<file path="src/rtl/jtframe_rom_pkg.sv">
// Shared types and address helpers for the jtframe N-slot SDRAM ROM arbiter.
package jtframe_rom_pkg;

  localparam int SDRAM_AW = 22;

  typedef enum logic [1:0] {
    IDLE = 2'd0,
    REQ  = 2'd1,
    WAIT = 2'd2
  } state_e;

  // First SDRAM word of the 32-bit line holding a slot address (addr zero-extended).
  function automatic logic [SDRAM_AW-1:0] slot_word(
    input logic [SDRAM_AW-1:0] offset,
    input logic [31:0]         addr,
    input logic                is16
  );
    logic [31:0] w;
    w = is16 ? {addr[31:1], 1'b0} : {1'b0, addr[31:2], 1'b0};
    return offset + w[SDRAM_AW-1:0];
  endfunction

endpackage

</file>
<file path="src/rtl/jtframe_rom_nslot_cache.sv">
// One-line (32-bit) cache for a single ROM slot: holds data/tag/valid and
// produces hit, ok and the 8/16-bit data view for the current address.
module jtframe_rom_nslot_cache #(
  parameter int AW   = 18,
  parameter bit IS16 = 1'b0
)(
  input  logic          clk,
  input  logic          rst_n,
  input  logic          clr,
  input  logic          cs,
  input  logic [AW-1:0] addr,
  input  logic          load,
  input  logic [AW-1:0] load_tag,
  input  logic [31:0]   load_data,
  output logic [AW-1:0] tag,
  output logic          hit,
  output logic          ok,
  output logic [15:0]   dout
);

  logic [31:0]   data_q, data_d;
  logic [AW-1:0] tag_q, tag_d;
  logic          valid_q, valid_d;

  // A 16-bit slot line covers two half-words, an 8-bit slot line four bytes.
  assign tag = IS16 ? (addr >> 1) : (addr >> 2);
  assign hit = valid_q && (tag_q == tag);
  assign ok  = cs && hit && !clr;

  always_comb begin
    if (IS16) dout = addr[0] ? data_q[31:16] : data_q[15:0];
    else      dout = {8'd0, data_q[8*addr[1:0] +: 8]};
  end

  always_comb begin
    data_d  = data_q;
    tag_d   = tag_q;
    valid_d = valid_q;
    if (clr) begin
      valid_d = 1'b0;
    end else if (load) begin
      data_d  = load_data;
      tag_d   = load_tag;
      valid_d = 1'b1;
    end
  end

  always_ff @(posedge clk or negedge rst_n) begin
    if (!rst_n) begin
      data_q  <= '0;
      tag_q   <= '0;
      valid_q <= 1'b0;
    end else begin
      data_q  <= data_d;
      tag_q   <= tag_d;
      valid_q <= valid_d;
    end
  end

endmodule

</file>
<file path="src/rtl/jtframe_rom_nslot.sv">
// N-slot SDRAM ROM arbiter: per-slot one-line caches, misses arbitrated onto a
// single SDRAM read port in fixed-priority or round-robin order.
module jtframe_rom_nslot
  import jtframe_rom_pkg::*;
#(
  parameter int                        SLOTS   = 9,
  parameter int                        AW      = 18,
  parameter logic [SLOTS-1:0]          DW16    = SLOTS'(9'b1_0000_0010),
  parameter logic [SLOTS*SDRAM_AW-1:0] OFFSETS = {SLOTS{22'd0}},
  parameter bit                        RROBIN  = 1'b0
)(
  input  logic                  clk,
  input  logic                  rst_n,
  input  logic                  downloading,
  input  logic [SLOTS-1:0]      slot_cs,
  input  logic [SLOTS*AW-1:0]   slot_addr,
  output logic [SLOTS*16-1:0]   slot_dout,
  output logic [SLOTS-1:0]      slot_ok,
  output logic                  sdram_req,
  output logic [SDRAM_AW-1:0]   sdram_addr,
  input  logic                  sdram_ack,
  input  logic                  data_dst,
  input  logic                  data_rdy,
  input  logic [31:0]           data_read
);

  localparam int IW = (SLOTS > 1) ? $clog2(SLOTS) : 1;
  localparam bit RR = RROBIN && (SLOTS > 1);

  logic [SLOTS-1:0]               hit, miss;
  logic [SLOTS-1:0][AW-1:0]       tag_all;
  logic [SLOTS-1:0][SDRAM_AW-1:0] word_all;
  logic [SLOTS-1:0][15:0]         dout_all;

  state_e               state_q, state_d;
  logic [IW-1:0]        grant_q, grant_d, rr_q, rr_d, pick;
  logic                 found, load;
  logic                 req_q, req_d;
  logic [SDRAM_AW-1:0]  saddr_q, saddr_d;
  logic [AW-1:0]        rtag_q, rtag_d;

  // The burst strobe carries no information we need; capture is on data_rdy.
  logic unused_dst;
  assign unused_dst = data_dst;

  for (genvar i = 0; i < SLOTS; i++) begin : g_slot
    assign word_all[i] = slot_word(OFFSETS[SDRAM_AW*i +: SDRAM_AW],
                                   32'(slot_addr[AW*i +: AW]), DW16[i]);
    jtframe_rom_nslot_cache #(.AW(AW), .IS16(DW16[i])) u_cache (
      .clk       (clk),
      .rst_n     (rst_n),
      .clr       (downloading),
      .cs        (slot_cs[i]),
      .addr      (slot_addr[AW*i +: AW]),
      .load      (load && (grant_q == IW'(i))),
      .load_tag  (rtag_q),
      .load_data (data_read),
      .tag       (tag_all[i]),
      .hit       (hit[i]),
      .ok        (slot_ok[i]),
      .dout      (dout_all[i])
    );
  end

  assign slot_dout  = dout_all;
  assign miss       = slot_cs & ~hit;
  assign sdram_req  = req_q;
  assign sdram_addr = saddr_q;
  // Ack and data may coincide in REQ; the data is captured in that same cycle.
  assign load = !downloading && data_rdy &&
                ((state_q == WAIT) || (state_q == REQ && sdram_ack));

  // Round-robin scans cyclically from the slot after the last one served.
  always_comb begin
    int idx;
    pick  = '0;
    found = 1'b0;
    idx   = 0;
    for (int k = 0; k < SLOTS; k++) begin
      idx = RR ? (int'(rr_q) + 1 + k) % SLOTS : k;
      if (!found && miss[IW'(idx)]) begin
        pick  = IW'(idx);
        found = 1'b1;
      end
    end
  end

  always_ff @(posedge clk or negedge rst_n) begin
    if (!rst_n) state_q <= IDLE;
    else        state_q <= state_d;
  end

  always_comb begin
    state_d = state_q;
    if (downloading) begin
      state_d = IDLE;
    end else begin
      case (state_q)
        IDLE:    if (found)     state_d = REQ;
        REQ:     if (sdram_ack) state_d = data_rdy ? IDLE : WAIT;
        WAIT:    if (data_rdy)  state_d = IDLE;
        default:                state_d = IDLE;
      endcase
    end
  end

  always_comb begin
    grant_d = grant_q;
    rr_d    = rr_q;
    req_d   = req_q;
    saddr_d = saddr_q;
    rtag_d  = rtag_q;
    if (downloading) begin
      req_d = 1'b0;
    end else begin
      if (state_q == IDLE && found) begin
        grant_d = pick;
        saddr_d = word_all[pick];
        rtag_d  = tag_all[pick];
        req_d   = 1'b1;
      end
      if (state_q == REQ && sdram_ack) req_d = 1'b0;
      if (load) rr_d = grant_q;
    end
  end

  always_ff @(posedge clk or negedge rst_n) begin
    if (!rst_n) begin
      grant_q <= '0;
      rr_q    <= IW'(SLOTS - 1);
      req_q   <= 1'b0;
      saddr_q <= '0;
      rtag_q  <= '0;
    end else begin
      grant_q <= grant_d;
      rr_q    <= rr_d;
      req_q   <= req_d;
      saddr_q <= saddr_d;
      rtag_q  <= rtag_d;
    end
  end

endmodule
</file>
<file path="config.mk">
export PLATFORM = asap7
export DESIGN_NAME = jtframe_rom_nslot
export DESIGN_NICKNAME = d
export VERILOG_FILES = /design/src/rtl/jtframe_rom_pkg.sv /design/src/rtl/jtframe_rom_nslot_cache.sv /design/src/rtl/jtframe_rom_nslot.sv
export SDC_FILE = /design/constraint.sdc
export NUM_CORES = 1
export LEC_CHECK = 0
export ABC_AREA = 1
export BUFFER_PORTS_ARGS = -buffer_cell BUFx2_ASAP7_75t_R
export CORE_ASPECT_RATIO = 1.5
export CORE_MARGIN = 1.2
export CORE_UTILIZATION = 45
export CORNER = WC
export CTS_CLUSTER_SIZE = 40
export DETAILED_ROUTE_END_ITERATION = 10
export PLACE_DENSITY = 0.66
export SLEW_MARGIN = 25
export SYNTH_ARGS = -nofsm -noshare
export SYNTH_HDL_FRONTEND = slang
export SYNTH_HIERARCHICAL = 1
export SYNTH_MINIMUM_KEEP_SIZE = 0
export SYNTH_SLANG_ARGS = --single-unit
</file>
<file path="constraint.sdc">
# times in ps, capacitances in fF
create_clock -name clk -period 700 [get_ports clk]
set_input_delay 35 -clock clk [delete_from_list [all_inputs] [get_ports clk]]
set_output_delay 35 -clock clk [all_outputs]
set_load 1 [all_outputs]
</file>
# ---- Word level (Yosys, flattened, before mapping)
# Index checks and enable logic that the tools add are counted.
dict set report totals {
  ff_bits 506
  inputBits 209
  out_inout_bits 176
  wordCells 192
}
dict set report op_classes {
  order_cmp 1
  eq_ne 22
  shifts 7
  n_mux 48
  bitwise_logic 3
  n_reduce_logical 79
}
# cell n
set op_table {}
lappend op_table {{variable part select 32 x 6 -> 8 bit} 7}
lappend op_table {{equality test 18 x 16 -> 1 bit} 7}
lappend op_table {{binary-select mux 22 bit (select 4 bit)} 1}
lappend op_table {{binary-select mux 18 bit (select 4 bit)} 1}
lappend op_table {{logical AND 1 bit} 47}
lappend op_table {{equality test 18 x 17 -> 1 bit} 2}
lappend op_table {{2-to-1 mux 16 bit} 2}
lappend op_table {{2-to-1 mux 1 bit} 30}
lappend op_table {{2-to-1 mux 22 bit} 1}
lappend op_table {{2-to-1 mux 4 bit} 5}
lappend op_table {{AND reduction 2 bit} 10}
lappend op_table {{2-to-1 mux 18 bit} 1}
lappend op_table {{nonzero test 2 bit} 9}
lappend op_table {{equality test 4 x 3 -> 1 bit, second input constant} 4}
lappend op_table {{2-to-1 mux 2 bit} 6}
lappend op_table {{!= test 3 bit, second input constant} 3}
lappend op_table {{bitwise AND 8 bit} 1}
lappend op_table {{equality test 4 x 2 -> 1 bit, second input constant} 2}
lappend op_table {{logical NOT 1 bit} 8}
lappend op_table {{inverter 8 bit} 1}
lappend op_table {{one-hot mux 2 bit (3 select lines)} 1}
lappend op_table {{less-than comparator 4 x 5 -> 1 bit, second input constant} 1}
lappend op_table {{equality test 4 x 1 -> 1 bit, second input constant} 1}
lappend op_table {{equality test 4 bit, second input constant} 1}
lappend op_table {{other kinds (8)} 8}

# ---- Depth between registers and ports, before layout
# Gate-level depths: netlist of the first run.
dict set report logic_depth {
  ltp_word 30
  mapped_depth 18
  ltp_nobuf 16
}

# ---- Hierarchy
# The synthesis of the first run kept the hierarchy.
# mod n_inst cells_per_inst area_each_um2
set modules_own_cells {}
lappend modules_own_cells {{jtframe_rom_nslot_cache at g_slot[0].u_cache ...} 7 276 41.305}
lappend modules_own_cells {jtframe_rom_nslot 1 769 90.892}
lappend modules_own_cells {{jtframe_rom_nslot_cache at g_slot[1].u_cache ...} 2 284 40.110}

# ---- Worst setup path before layout of the first run
# No wires, ideal clock.
dict set report synth_path {
  kind {register to register}
  from {reg g_slot[4].u_cache.tag_q[7]}
  to {reg rtag_q[10]}
  arrival_ps 544.1
  required_time_ps 661.9
  setup_slack_ps 117.7
  path_stages_with_launch 15
  path_buffers 1
  cell_sequence {DFFASRHQNx1 > XOR2x2 > NAND2x1 > NOR2x1 > NAND3x1 > NOR2x1 > INVx2 > NAND2x2 > NAND2x1 > OR3x1 > NAND2x1 > NOR2x2 > BUFx3 > OAI21x1 > NAND3x2}
}
dict set report synth_between {
  elab_chain_len 17
  word_cells_on_any_way 23
}
# element line_no
set synth_lines {}
lappend synth_lines {{from (decl)} jtframe_rom_nslot_cache.sv:22} ;# logic [AW-1:0] tag_q, tag_d;
lappend synth_lines {{from (signal assigned)} jtframe_rom_nslot_cache.sv:55} ;# tag_q <= tag_d;
lappend synth_lines {{equality test 18 x 16 -> 1 bit *} jtframe_rom_nslot_cache.sv:27} ;# assign hit = valid_q && (tag_q == tag);
lappend synth_lines {{logical AND 1 bit *} jtframe_rom_nslot_cache.sv:27}
lappend synth_lines {{net hit[4]} jtframe_rom_nslot.sv:30} ;# logic [SLOTS-1:0] hit, miss;
lappend synth_lines {{inverter 8 bit *} jtframe_rom_nslot.sv:66} ;# assign miss = slot_cs & ~hit;
lappend synth_lines {{bitwise AND 8 bit *} jtframe_rom_nslot.sv:66}
lappend synth_lines {{logical AND 1 bit *} jtframe_rom_nslot.sv:81} ;# if (!found && miss[IW'(idx)]) begin
lappend synth_lines {{2-to-1 mux 1 bit} jtframe_rom_nslot.sv:81}
lappend synth_lines {{logical NOT 1 bit} jtframe_rom_nslot.sv:81}
lappend synth_lines {{[... 2 more ...]} -}
lappend synth_lines {{logical NOT 1 bit} jtframe_rom_nslot.sv:81}
lappend synth_lines {{logical AND 1 bit} jtframe_rom_nslot.sv:81}
lappend synth_lines {{2-to-1 mux 1 bit} jtframe_rom_nslot.sv:81}
lappend synth_lines {{logical NOT 1 bit} jtframe_rom_nslot.sv:81}
lappend synth_lines {{logical AND 1 bit} jtframe_rom_nslot.sv:81}
lappend synth_lines {{2-to-1 mux 4 bit / 2-to-1 mux 1 bit (equally long branches)} jtframe_rom_nslot.sv:81}
lappend synth_lines {{binary-select mux 18 bit (select 4 bit) / logical AND 1 bit (equally long branches)} {jtframe_rom_nslot.sv:119, jtframe_rom_nslot.sv:116}}
lappend synth_lines {{2-to-1 mux 18 bit (not written as such) / AND reduction 2 bit (equally long branches)} -}
lappend synth_lines {{to (signal assigned)} jtframe_rom_nslot.sv:139} ;# rtag_q <= rtag_d;
lappend synth_lines {{to (decl)} jtframe_rom_nslot.sv:40} ;# logic [AW-1:0] rtag_q, rtag_d;
# Mark *: on every way through the listed nets, which the timed path passes. The rest lies on a longest branch. The select of a mux whose other input is x is not followed.
# A chain may end at the register's enable or synchronous reset.

# ---- Worst setup path in the final report of the first run
dict set report layout_path {
  from {reg g_slot[1].u_cache.tag_q[7]}
  to {reg rtag_q[14]}
}
dict set report layout_between {
  elab_chain_len 26
  word_cells_on_any_way 35
}
# element line_no
set layout_lines {}
lappend layout_lines {{from (decl)} jtframe_rom_nslot_cache.sv:22}
lappend layout_lines {{from (signal assigned)} jtframe_rom_nslot_cache.sv:55}
lappend layout_lines {{equality test 18 x 17 -> 1 bit *} jtframe_rom_nslot_cache.sv:27}
lappend layout_lines {{logical AND 1 bit *} jtframe_rom_nslot_cache.sv:27}
lappend layout_lines {{net hit[1]} jtframe_rom_nslot.sv:30}
lappend layout_lines {{inverter 8 bit *} jtframe_rom_nslot.sv:66}
lappend layout_lines {{bitwise AND 8 bit *} jtframe_rom_nslot.sv:66}
lappend layout_lines {{logical AND 1 bit *} jtframe_rom_nslot.sv:81}
lappend layout_lines {{2-to-1 mux 1 bit} jtframe_rom_nslot.sv:81}
lappend layout_lines {{logical NOT 1 bit} jtframe_rom_nslot.sv:81}
lappend layout_lines {{[... 11 more ...]} -}
lappend layout_lines {{logical NOT 1 bit} jtframe_rom_nslot.sv:81}
lappend layout_lines {{logical AND 1 bit} jtframe_rom_nslot.sv:81}
lappend layout_lines {{2-to-1 mux 1 bit} jtframe_rom_nslot.sv:81}
lappend layout_lines {{logical NOT 1 bit} jtframe_rom_nslot.sv:81}
lappend layout_lines {{logical AND 1 bit} jtframe_rom_nslot.sv:81}
lappend layout_lines {{2-to-1 mux 4 bit / 2-to-1 mux 1 bit (equally long branches)} jtframe_rom_nslot.sv:81}
lappend layout_lines {{binary-select mux 18 bit (select 4 bit) / logical AND 1 bit (equally long branches)} {jtframe_rom_nslot.sv:119, jtframe_rom_nslot.sv:116}}
lappend layout_lines {{2-to-1 mux 18 bit (not written as such) / AND reduction 2 bit (equally long branches)} -}
# Marked as above.

==> results.tsv, run 1 <==
metric	value	unit
ctsRootBufferMaster	BUFx8	
finalPower	0.00212	W
drive_above_1_share	31.1	%
crit_fanout	14	
grt_pass1_vias	29200	
nNetsFinal	4470	
syn_area_per_cell	0.141	um^2
grt_use_total	13.3	%
wl_m4	1500	um
setup_viol	0	
drt_iter0_markers	838	
dp_slack	22.8	ps
fin_crit	694	ps
clkLatencyLatePin	147	ps
start_util	45.3	%
clock.fmax	1440	MHz
grt_max_degree	75	
syn_inst	3250	
die_x	28.5	um
slowest_stage	DFFASRHQNx1	
grt_pass1_wl	18900	um
rsz0062_at_grt	yes	
final_cell_mix	BUFx2 (731), NOR2x1 (706), DFFASRHQNx1 (500), TIEHIx1 (500), AO21x1 (438)	
gp_congestion	0.604	
clk_path_buf_depth	3	
htreeDepth	1	
cpMostUsedCell	NOR2x1	
drt_wl_total	13300	um
cts_made_buffers	27	
hold_viol_final	0	
slew_violations	0	
die-area	1180	um^2
path_delay_family	simple AND/OR/NAND/NOR gates	
first_pass_iters	6	
worst_slew_pin_slew	283	ps
cap_violations	0	
antennaDiodeCount	0	
min_period_over_period	99.2	%
detail-route-antenna-nets	0	
m2_length	3940	um
required	808	ps
portBuffers	322	
route.vias.total	33200	
netlist_area	459	um^2
p_per_area	4010	nW/um^2
filler_cell_count	5332	
core-area	1010	um^2
hold_path_class	in -> reg	
clock-sinks	500	
power_leakage	5030	nW
slowest_delay	105	ps
routedWlPerCell	2.87	um
outcome	finished, final reports clean	
tns	0	ps
dp_hpwl	9160	um
io_pins	385	
relSlewSlack	11.4	%
crit_path_start_kind	flip-flop	
cts_tree	done	
path_cells	XOR2x2 -> NAND2x1 -> NOR2x1 -> NAND3x1 -> NOR2x1 -> NOR2x1 -> INVx1 -> AOI21x1 -> INVx1 -> OAI21x1 -> BUFx6f -> BUFx6f -> OAI21x1 -> NOR2x1 -> OAI21x1 -> NAND3x2 -> BUFx2	
yosysWarnings	41	
ir_worst_vdd	2490	uV
fin_ws	5.85	ps
final_common_cell	BUFx2	
fin_worst_skew	17.3	ps
end_kind	flip-flop	
rows	144	
grt_overflow	0	
critical_path_class	reg -> reg	
critPathArrivalTime	802	ps
clkSlewWorstSetupHoldPaths	28	ps
reg2reg_slack	6	ps
m3_wirelength	7360	um
area_delta_synth_final	15.3	%
vias_per_cell	7.15	
drc	0	
chipHeight	41.5	um
path_buf_inv	5	
-- sequential cells by signal, indices dropped and copies added, names as in the netlist --
name / cells
g_slot.u_cache/data_q: 288
g_slot.u_cache/tag_q: 162
g_slot.u_cache/valid_q: 9
grant_q: 3
rtag_q: 18
sdram_addr: 17
sdram_req: 1
state_q: 2
-- cell type report --
class | instances | area [um^2] | share of cell area (%)
tie | 577 | 25.2 | 4.77
timing repair buffer | 814 | 65.2 | 12.3
sequential | 500 | 190 | 35.8
clock buffer | 37 | 9.62 | 1.82
inverter | 133 | 6.60 | 1.25
multi-input combinational | 2208 | 221 | 41.8
clock inverter | 11 | 1.21 | 0.229
tap | 361 | 10.5 | 1.99
-- path summary, 6_finish.rpt --
check / to / startpoint / depth (start not counted)
worst max-delay path: rtag_q[14] / g_slot[1].u_cache/tag_q[7] / 17
worst min-delay path: rtag_q[8] / slot_addr[10] / 6
worst max register to register: rtag_q[14] / g_slot[1].u_cache/tag_q[7] / 17
worst min register to register: g_slot[3].u_cache/valid_q / g_slot[3].u_cache/valid_q / 1
max in group asynchronous: g_slot[6].u_cache/tag_q[9] / rst_n / 7
min in group asynchronous: g_slot[4].u_cache/tag_q[16] / rst_n / 5
-- power breakdown --
| part | switching (W) | internal (W) | total (W) |
|---|---|---|---|
| Clock | 0.000238 | 0.000232 | 0.000471 |
| Sequential | 0.000106 | 0.000814 | 0.000921 |
| Combinational | 0.000353 | 0.000375 | 0.000732 |
-- worst register-to-register path: cells and delay by family, from the launching register on --
family | cells | stage delay (ps)
and+or+nand+nor | 7 | 227
xor gates and xnor gates | 1 | 52
DFF | 1 | 105
buffers and inverters | 5 | 168
AOI/OAI and AO/OA | 4 | 103
-- layer usage --
layer / GRT usage [%] / part of all wire (%)
M2: 26.8 / 30
M3: 31.1 / 55
M4: 2.79 / 11
M5: 3.10 / 3.8
M6: 0 / 0.030
M7: 0.146 / 0.16
-- metrics by stage --
stage / hold WS [ps] / instance area, um^2 / utilization, % / cells
2_1_floorplan: 6.75 / 483 / - / 3807
3_5_place_dp: 66.6 / 488 / 48.2 / 4200
3_3_place_gp: 67.0 / 487 / 48.1 / 4190
6_report: 4.24 / 529 / 52.3 / 4641
4_1_cts: 0.0607 / 525 / 51.9 / 4613
5_1_grt: 0.526 / 529 / 52.3 / 4641
-- timing repair --
action | 4_1_cts | 5_1_grt
endpoints found under the setup margin | 0 | 34
hold buffers | 365 | 1
setup buffers | 0 | 21
endpoints found under the hold margin | 355 | 1
No activity file was read; power rests on OpenSTA's default activity.
==> run 2, diff against run 1 <==
--- a/config.mk
+++ b/config.mk
@@ -13,7 +13,7 @@
 export CORNER = WC
 export CTS_CLUSTER_SIZE = 40
 export DETAILED_ROUTE_END_ITERATION = 10
-export PLACE_DENSITY = 0.66
+export PLACE_DENSITY = 0.78
 export SLEW_MARGIN = 25
 export SYNTH_ARGS = -nofsm -noshare
 export SYNTH_HDL_FRONTEND = slang
==> run 2 against run 1 <==
Compared with the run above: first-iteration DRC count shrank 20%; total power about the same; combinational power up 0.8%; routed wire length fell by 0.52%; non-clock buffer count increased by 17; global-route usage is 0.19 points lower; sequential cell count did not move; sequential power is essentially flat; register-to-register slack better by 2 ps; cell count is 0.37% higher; via count rose by 1.6%; clock power shrank 1%; critical endpoint is now rtag_q[4].
==> results.tsv, run 2 (synthesis results as in run 1) <==
metric	value	unit	change
clk_path_buf_depth	3		unchanged
setup_viol	0		unchanged
core-area	1010	um^2	unchanged
critical_path_class	reg -> reg		unchanged
cpMostUsedCell	NOR2x1		unchanged
final_util	52.3	%	about the same
ir_worst_vdd	1960	uV	was 2490 uV
filler_cell_count	4767		was 5332
drt_wl_total	13300	um	about the same
grt_use_total	13.1	%	was 13.3%
path_buf_inv	4		was 5
hold_viol_final	0		unchanged
path_delay_family	simple AND/OR/NAND/NOR gates		unchanged
cts_tree	done		unchanged
chipHeight	41.5	um	unchanged
grt_overflow	0		unchanged
final_cell_mix	BUFx2 (755), NOR2x1 (708), DFFASRHQNx1 (500), TIEHIx1 (500), AO21x1 (438)		was BUFx2 (731), NOR2x1 (706), DFFASRHQNx1 (500), TIEHIx1 (500), AO21x1 (438)
grt_max_degree	69		was 75
routedWlPerCell	2.85	um	was 2.87 um
rows	144		unchanged
final_common_cell	BUFx2		unchanged
drt_iter0_markers	673		was 838
m2_length	3610	um	was 3940 um
reg2reg_slack	8	ps	was 6 ps
hold_path_class	in -> reg		unchanged
outcome	finished, final reports clean		unchanged
p_per_area	4020	nW/um^2	was 4010 nW/um^2
htreeDepth	1		unchanged
detail-route-antenna-nets	0		unchanged
clkLatencyLatePin	147	ps	about the same
path_cells	NAND2x1 -> NOR2x1 -> NAND2x1 -> NOR2x1 -> NAND3x1 -> NOR2x1 -> OAI22x1 -> NOR3x1 -> AOI21x1 -> BUFx3 -> BUFx2 -> BUFx2 -> NOR2x1 -> NOR2x1 -> BUFx2 -> OAI21x1 -> NAND3x2		was XOR2x2 -> NAND2x1 -> NOR2x1 -> NAND3x1 -> NOR2x1 -> NOR2x1 -> INVx1 -> AOI21x1 -> INVx1 -> OAI21x1 -> BUFx6f -> BUFx6f -> OAI21x1 -> NOR2x1 -> OAI21x1 -> NAND3x2 -> BUFx2
portBuffers	322		unchanged
wl_m4	1850	um	was 1500 um
dp_hpwl	9040	um	was 9160 um
clkSlewWorstSetupHoldPaths	27	ps	was 28 ps
m3_wirelength	7240	um	was 7360 um
min_period_over_period	98.9	%	was 99.2%
largest_reg_flops	288		unchanged
reg_top3	g_slot.u_cache/data_q: 288 flops, g_slot.u_cache/tag_q: 162 flops, rtag_q: 18 flops		unchanged
ctsRootBufferMaster	BUFx8		unchanged
drc	0		unchanged
gp_congestion	0.614		was 0.604
end_kind	flip-flop		unchanged
cap_violations	0		unchanged
antennaDiodeCount	0		unchanged
finalPower	0.00212	W	about the same
clock-sinks	500		unchanged
grt_pass1_vias	29400		was 29200
slew_violations	0		unchanged
crit_fanout	7		was 14
io_pins	385		unchanged
required	805	ps	was 808 ps
fin_worst_skew	18.7	ps	was 17.3 ps
start_util	45.3	%	unchanged
stdcell_count	4658		was 4641
slowest_stage	DFFASRHQNx1		unchanged
grt_pass1_wl	18600	um	was 18900 um
route.vias.total	33700		was 33200
slowest_delay	103	ps	was 105 ps
cts_made_buffers	27		unchanged
clock.fmax	1440	MHz	about the same
relSlewSlack	22.3	%	was 11.4%
dpl.cell_count	4191		was 4200
nNetsFinal	4487		was 4470
die_x	28.5	um	unchanged
top_register	g_slot.u_cache/data_q		unchanged
worst_slew_pin_slew	249	ps	was 283 ps
tns	0	ps	unchanged
fin_crit	692	ps	was 694 ps
area_delta_synth_final	15.3	%	about the same
first_pass_iters	4		was 6
power_leakage	5050	nW	was 5030 nW
hold_ws	7.23	ps	was 4.24 ps
vias_per_cell	7.24		was 7.15
die-area	1180	um^2	unchanged
critPathArrivalTime	798	ps	was 802 ps
crit_path_start_kind	flip-flop		unchanged
drive_above_1_share	31.3	%	was 31.1%
[run 2: cell count changes in the layout (fill, tap and decap cells not counted), sizes merged]
cell / before / now
CKINVDC: 1 / 0
BUF: 851 / 866
INV: 143 / 146
[run 2: final timing paths]
check / from / endpoint / cells after the start
max in group asynchronous: rst_n / g_slot[3].u_cache/tag_q[0] / 5
hold / removal: slot_addr[119] / rtag_q[9] / 6
hold reg to reg: g_slot[5].u_cache/valid_q / g_slot[5].u_cache/valid_q / 1
setup / recovery: g_slot[0].u_cache/tag_q[16] / rtag_q[4] / 17
setup reg to reg: g_slot[0].u_cache/tag_q[16] / rtag_q[4] / 17
min in group asynchronous: rst_n / g_slot[4].u_cache/data_q[1] / 5
[run 2: final cells by class]
cell class	instances	area, um^2	area share (%)
clock inverters	13	1.28	0.243
multi-input cells	2208	221	41.8
tie cells	577	25.2	4.77
well taps	361	10.5	1.99
clock buffers	35	9.14	1.73
repair buffers	831	65.3	12.3
flip-flops and latches	500	190	35.8
inverters	133	6.59	1.25
[run 2: worst reg2reg max path, stage delays in order (launching register included)]
cell	delay, ps
DFFASRHQNx1	103
NAND2x1	34
NOR2x1	23
NAND2x1	24
NOR2x1	21
NAND3x1	42
NOR2x1	44
OAI22x1	45
NOR3x1	32
AOI21x1	41
BUFx3	42
BUFx2	45
BUFx2	39
NOR2x1	16
NOR2x1	24
BUFx2	35
OAI21x1	23
NAND3x2	24
[run 2: metal layers]
metal,GRT usage [%],vias up
M6,0,0
M2,26.5,18700
M4,2.91,327
M3,30.2,2887
M1,-,11800
M7,0,-
M5,3.49,2
[run 2: stage by stage]
stage               area [um^2]  setup slack [ps]
global placement            486              38.1
global route                529            -0.435
finish                      529              7.51
floorplan                   483               118
CTS                         523              3.32
detailed placement          486              29.6
[run 2: where the power goes]
| part | total (W) | internal [W] | switching, W |
|---|---|---|---|
| clock network | 0.000466 | 0.000223 | 0.000242 |
| logic | 0.000738 | 0.000377 | 0.000358 |
| registers | 0.000920 | 0.000814 | 0.000105 |
[run 2: what timing repair did]
item,CTS,global route
endpoints found under the setup margin,0,31
hold buffers,358,0
hold endpoints to repair,384,0
setup buffers,0,56
==> run 3, diff against run 2 <==
--- a/config.mk
+++ b/config.mk
@@ -11,9 +11,9 @@
 export CORE_MARGIN = 1.2
 export CORE_UTILIZATION = 45
 export CORNER = WC
-export CTS_CLUSTER_SIZE = 40
 export DETAILED_ROUTE_END_ITERATION = 10
-export PLACE_DENSITY = 0.78
+export PLACE_DENSITY = 0.77
+export RECOVER_POWER = 100
 export SLEW_MARGIN = 25
 export SYNTH_ARGS = -nofsm -noshare
 export SYNTH_HDL_FRONTEND = slang
==> run 3 against run 2 <==
Compared with the run above: the flow now finishes with violations (max-slew violations); via count fell by 0.48%; count of clock-buffer cells in the layout is 2 higher; non-clock buffer count shrank 21; fmax decreased by 0.94%; sequential share of layout area is 0.060 points higher; critical path depth fell by 3; worst setup slack got worse by 6.5 ps; critical endpoint is now rtag_q[0]; core utilization fell by 0.088 points; routed wire length is 0.39% lower; critical path type unchanged.
==> results.tsv, run 3 (synthesis results as in run 1) <==
metric	value	unit	change
fin_worst_skew	17.8	ps	was 18.7 ps
fin_crit	699	ps	was 692 ps
rsz0062_at_grt	yes		
hold_path_class	in -> reg		unchanged
end_kind	flip-flop		unchanged
top_register	g_slot.u_cache/data_q		unchanged
die_x	28.5	um	unchanged
clkSlewWorstSetupHoldPaths	26	ps	was 27 ps
crit_fanout	64		was 7
relSlewSlack	-54.9	%	was 22.3%
power_leakage	5020	nW	was 5050 nW
setup_viol	0		unchanged
drive_above_1_share	31.0	%	was 31.3%
start_util	45.3	%	unchanged
ctsRootBufferMaster	BUFx8		unchanged
critical_path_class	reg -> reg		unchanged
drc	0		unchanged
chipHeight	41.5	um	unchanged
portBuffers	322		unchanged
largest_reg_flops	288		unchanged
htreeDepth	1		unchanged
grt_overflow	0		unchanged
p_per_area	4060	nW/um^2	was 4020 nW/um^2
cts_made_buffers	27		unchanged
final_common_cell	BUFx2		unchanged
rows	144		unchanged
min_period_over_period	99.9	%	was 98.9%
drt_iter0_markers	812		was 673
violations	max-slew violations		
grt_pass1_wl	18700	um	was 18600 um
ir_worst_vdd	2460	uV	was 1960 uV
area_delta_synth_final	15.1	%	was 15.3%
final_cell_mix	BUFx2 (734), NOR2x1 (707), DFFASRHQNx1 (500), TIEHIx1 (500), AO21x1 (438)		was BUFx2 (755), NOR2x1 (708), DFFASRHQNx1 (500), TIEHIx1 (500), AO21x1 (438)
tns	0	ps	unchanged
clk_path_buf_depth	3		unchanged
nNetsFinal	4466		was 4487
cts_tree	done		unchanged
io_pins	385		unchanged
route.vias.total	33600		was 33700
clock-sinks	500		unchanged
grt_max_degree	82		was 69
required	808	ps	was 805 ps
clock.fmax	1430	MHz	was 1440 MHz
hold_viol_final	0		unchanged
clkLatencyLatePin	149	ps	was 147 ps
dp_hpwl	9070	um	was 9040 um
crit_path_start_kind	flip-flop		unchanged
fin_area	528	um^2	was 529 um^2
outcome	finished with violations		was finished, final reports clean
stdcell_count	4639		was 4658
vias_per_cell	7.23		was 7.24
grt_use_total	13.1	%	about the same
worst_slew_pin_slew	496	ps	was 249 ps
die-area	1180	um^2	unchanged
cap_violations	0		unchanged
dpl.cell_count	4194		was 4191
reg_top3	g_slot.u_cache/data_q: 288 flops, g_slot.u_cache/tag_q: 162 flops, rtag_q: 18 flops		unchanged
gp_congestion	0.592		was 0.614
detailed_place.area	487	um^2	was 486 um^2
first_pass_iters	7		was 4
slew_violations	231		was 0
finalPower	0.00214	W	was 0.00212 W
grt_pass1_vias	29300		was 29400
antennaDiodeCount	0		unchanged
drt_wl_total	13200	um	was 13300 um
core-area	1010	um^2	unchanged
routedWlPerCell	2.85	um	about the same
critPathArrivalTime	807	ps	was 798 ps
detail-route-antenna-nets	0		unchanged
==> run 3: routing by layer <==
metal / vias up / GRT usage, % / routed length (um)
M1: 11800 / - / -
M2: 18700 / 26.1 / 3570
M3: 2794 / 30.1 / 7160
M4: 332 / 2.78 / 1780
M5: 8 / 4.05 / 688
M6: 2 / 0 / 2
M7: - / 0 / 0
==> run 3: worst paths after layout <==
path | from | endpoint | slack (ps) | cells after the start
max | g_slot[0].u_cache/tag_q[9] | rtag_q[0] | 1 | 14
min | slot_addr[132] | rtag_q[4] | 5 | 6
max reg2reg | g_slot[0].u_cache/tag_q[9] | rtag_q[0] | 1 | 14
min reg2reg | g_slot[7].u_cache/valid_q | g_slot[7].u_cache/valid_q | 86 | 1
max in group asynchronous | rst_n | g_slot[7].u_cache/data_q[18] | 268 | 7
min in group asynchronous | rst_n | g_slot[5].u_cache/tag_q[16] | 64 | 5
==> run 3: area by class of cell <==
cell class / instances / area [um^2]
Clock buffer: 37 / 9.75
Tie cell: 577 / 25.2
Multi-Input combinational cell: 2208 / 221
Fill cell: 4906 / 484
Inverter: 133 / 6.56
Clock inverter: 13 / 1.52
Tap cell: 361 / 10.5
Timing Repair Buffer: 810 / 63.9
Sequential cell: 500 / 190
==> run 3: per-stage QoR <==
| stage | hold WS, ps | utilization [%] | setup slack [ps] |
|---|---|---|---|
| 2_1_floorplan | 6.75 | - | 118 |
| 3_3_place_gp | 63.7 | 48.0 | 39.0 |
| 3_5_place_dp | 64.4 | 48.1 | 34.4 |
| 4_1_cts | 0.0579 | 51.8 | 2.36 |
| 5_1_grt | 0.437 | 52.2 | -1.37 |
| 6_report | 4.90 | 52.2 | 0.969 |
==> run 3: where the power goes <==
group,total [W],switching (W),internal [W]
registers,0.000923,0.000107,0.000814
clock network,0.000481,0.000242,0.000239
logic,0.000739,0.000356,0.000379
==> run 3: worst max-delay path, cell delays in order (launching register included) <==
cell and delay (ps):
DFFASRHQNx1 106, AND2x2 46, NOR2x1 17, NAND2x1 16, NOR2x1 23, NAND3x1 28, NOR2x1 39, NOR2x1 42
NOR2x1 37, OAI21x1 42, BUFx10 71, AOI21x1 55, OAI21x1 37, NAND3x2 24, BUFx2 32
==> run 3: repair_timing <==
action	4_1_cts	5_1_grt
hold buffers	354	4
setup buffers	0	28
endpoints found under the hold margin	358	3
endpoints found under the setup margin	0	30
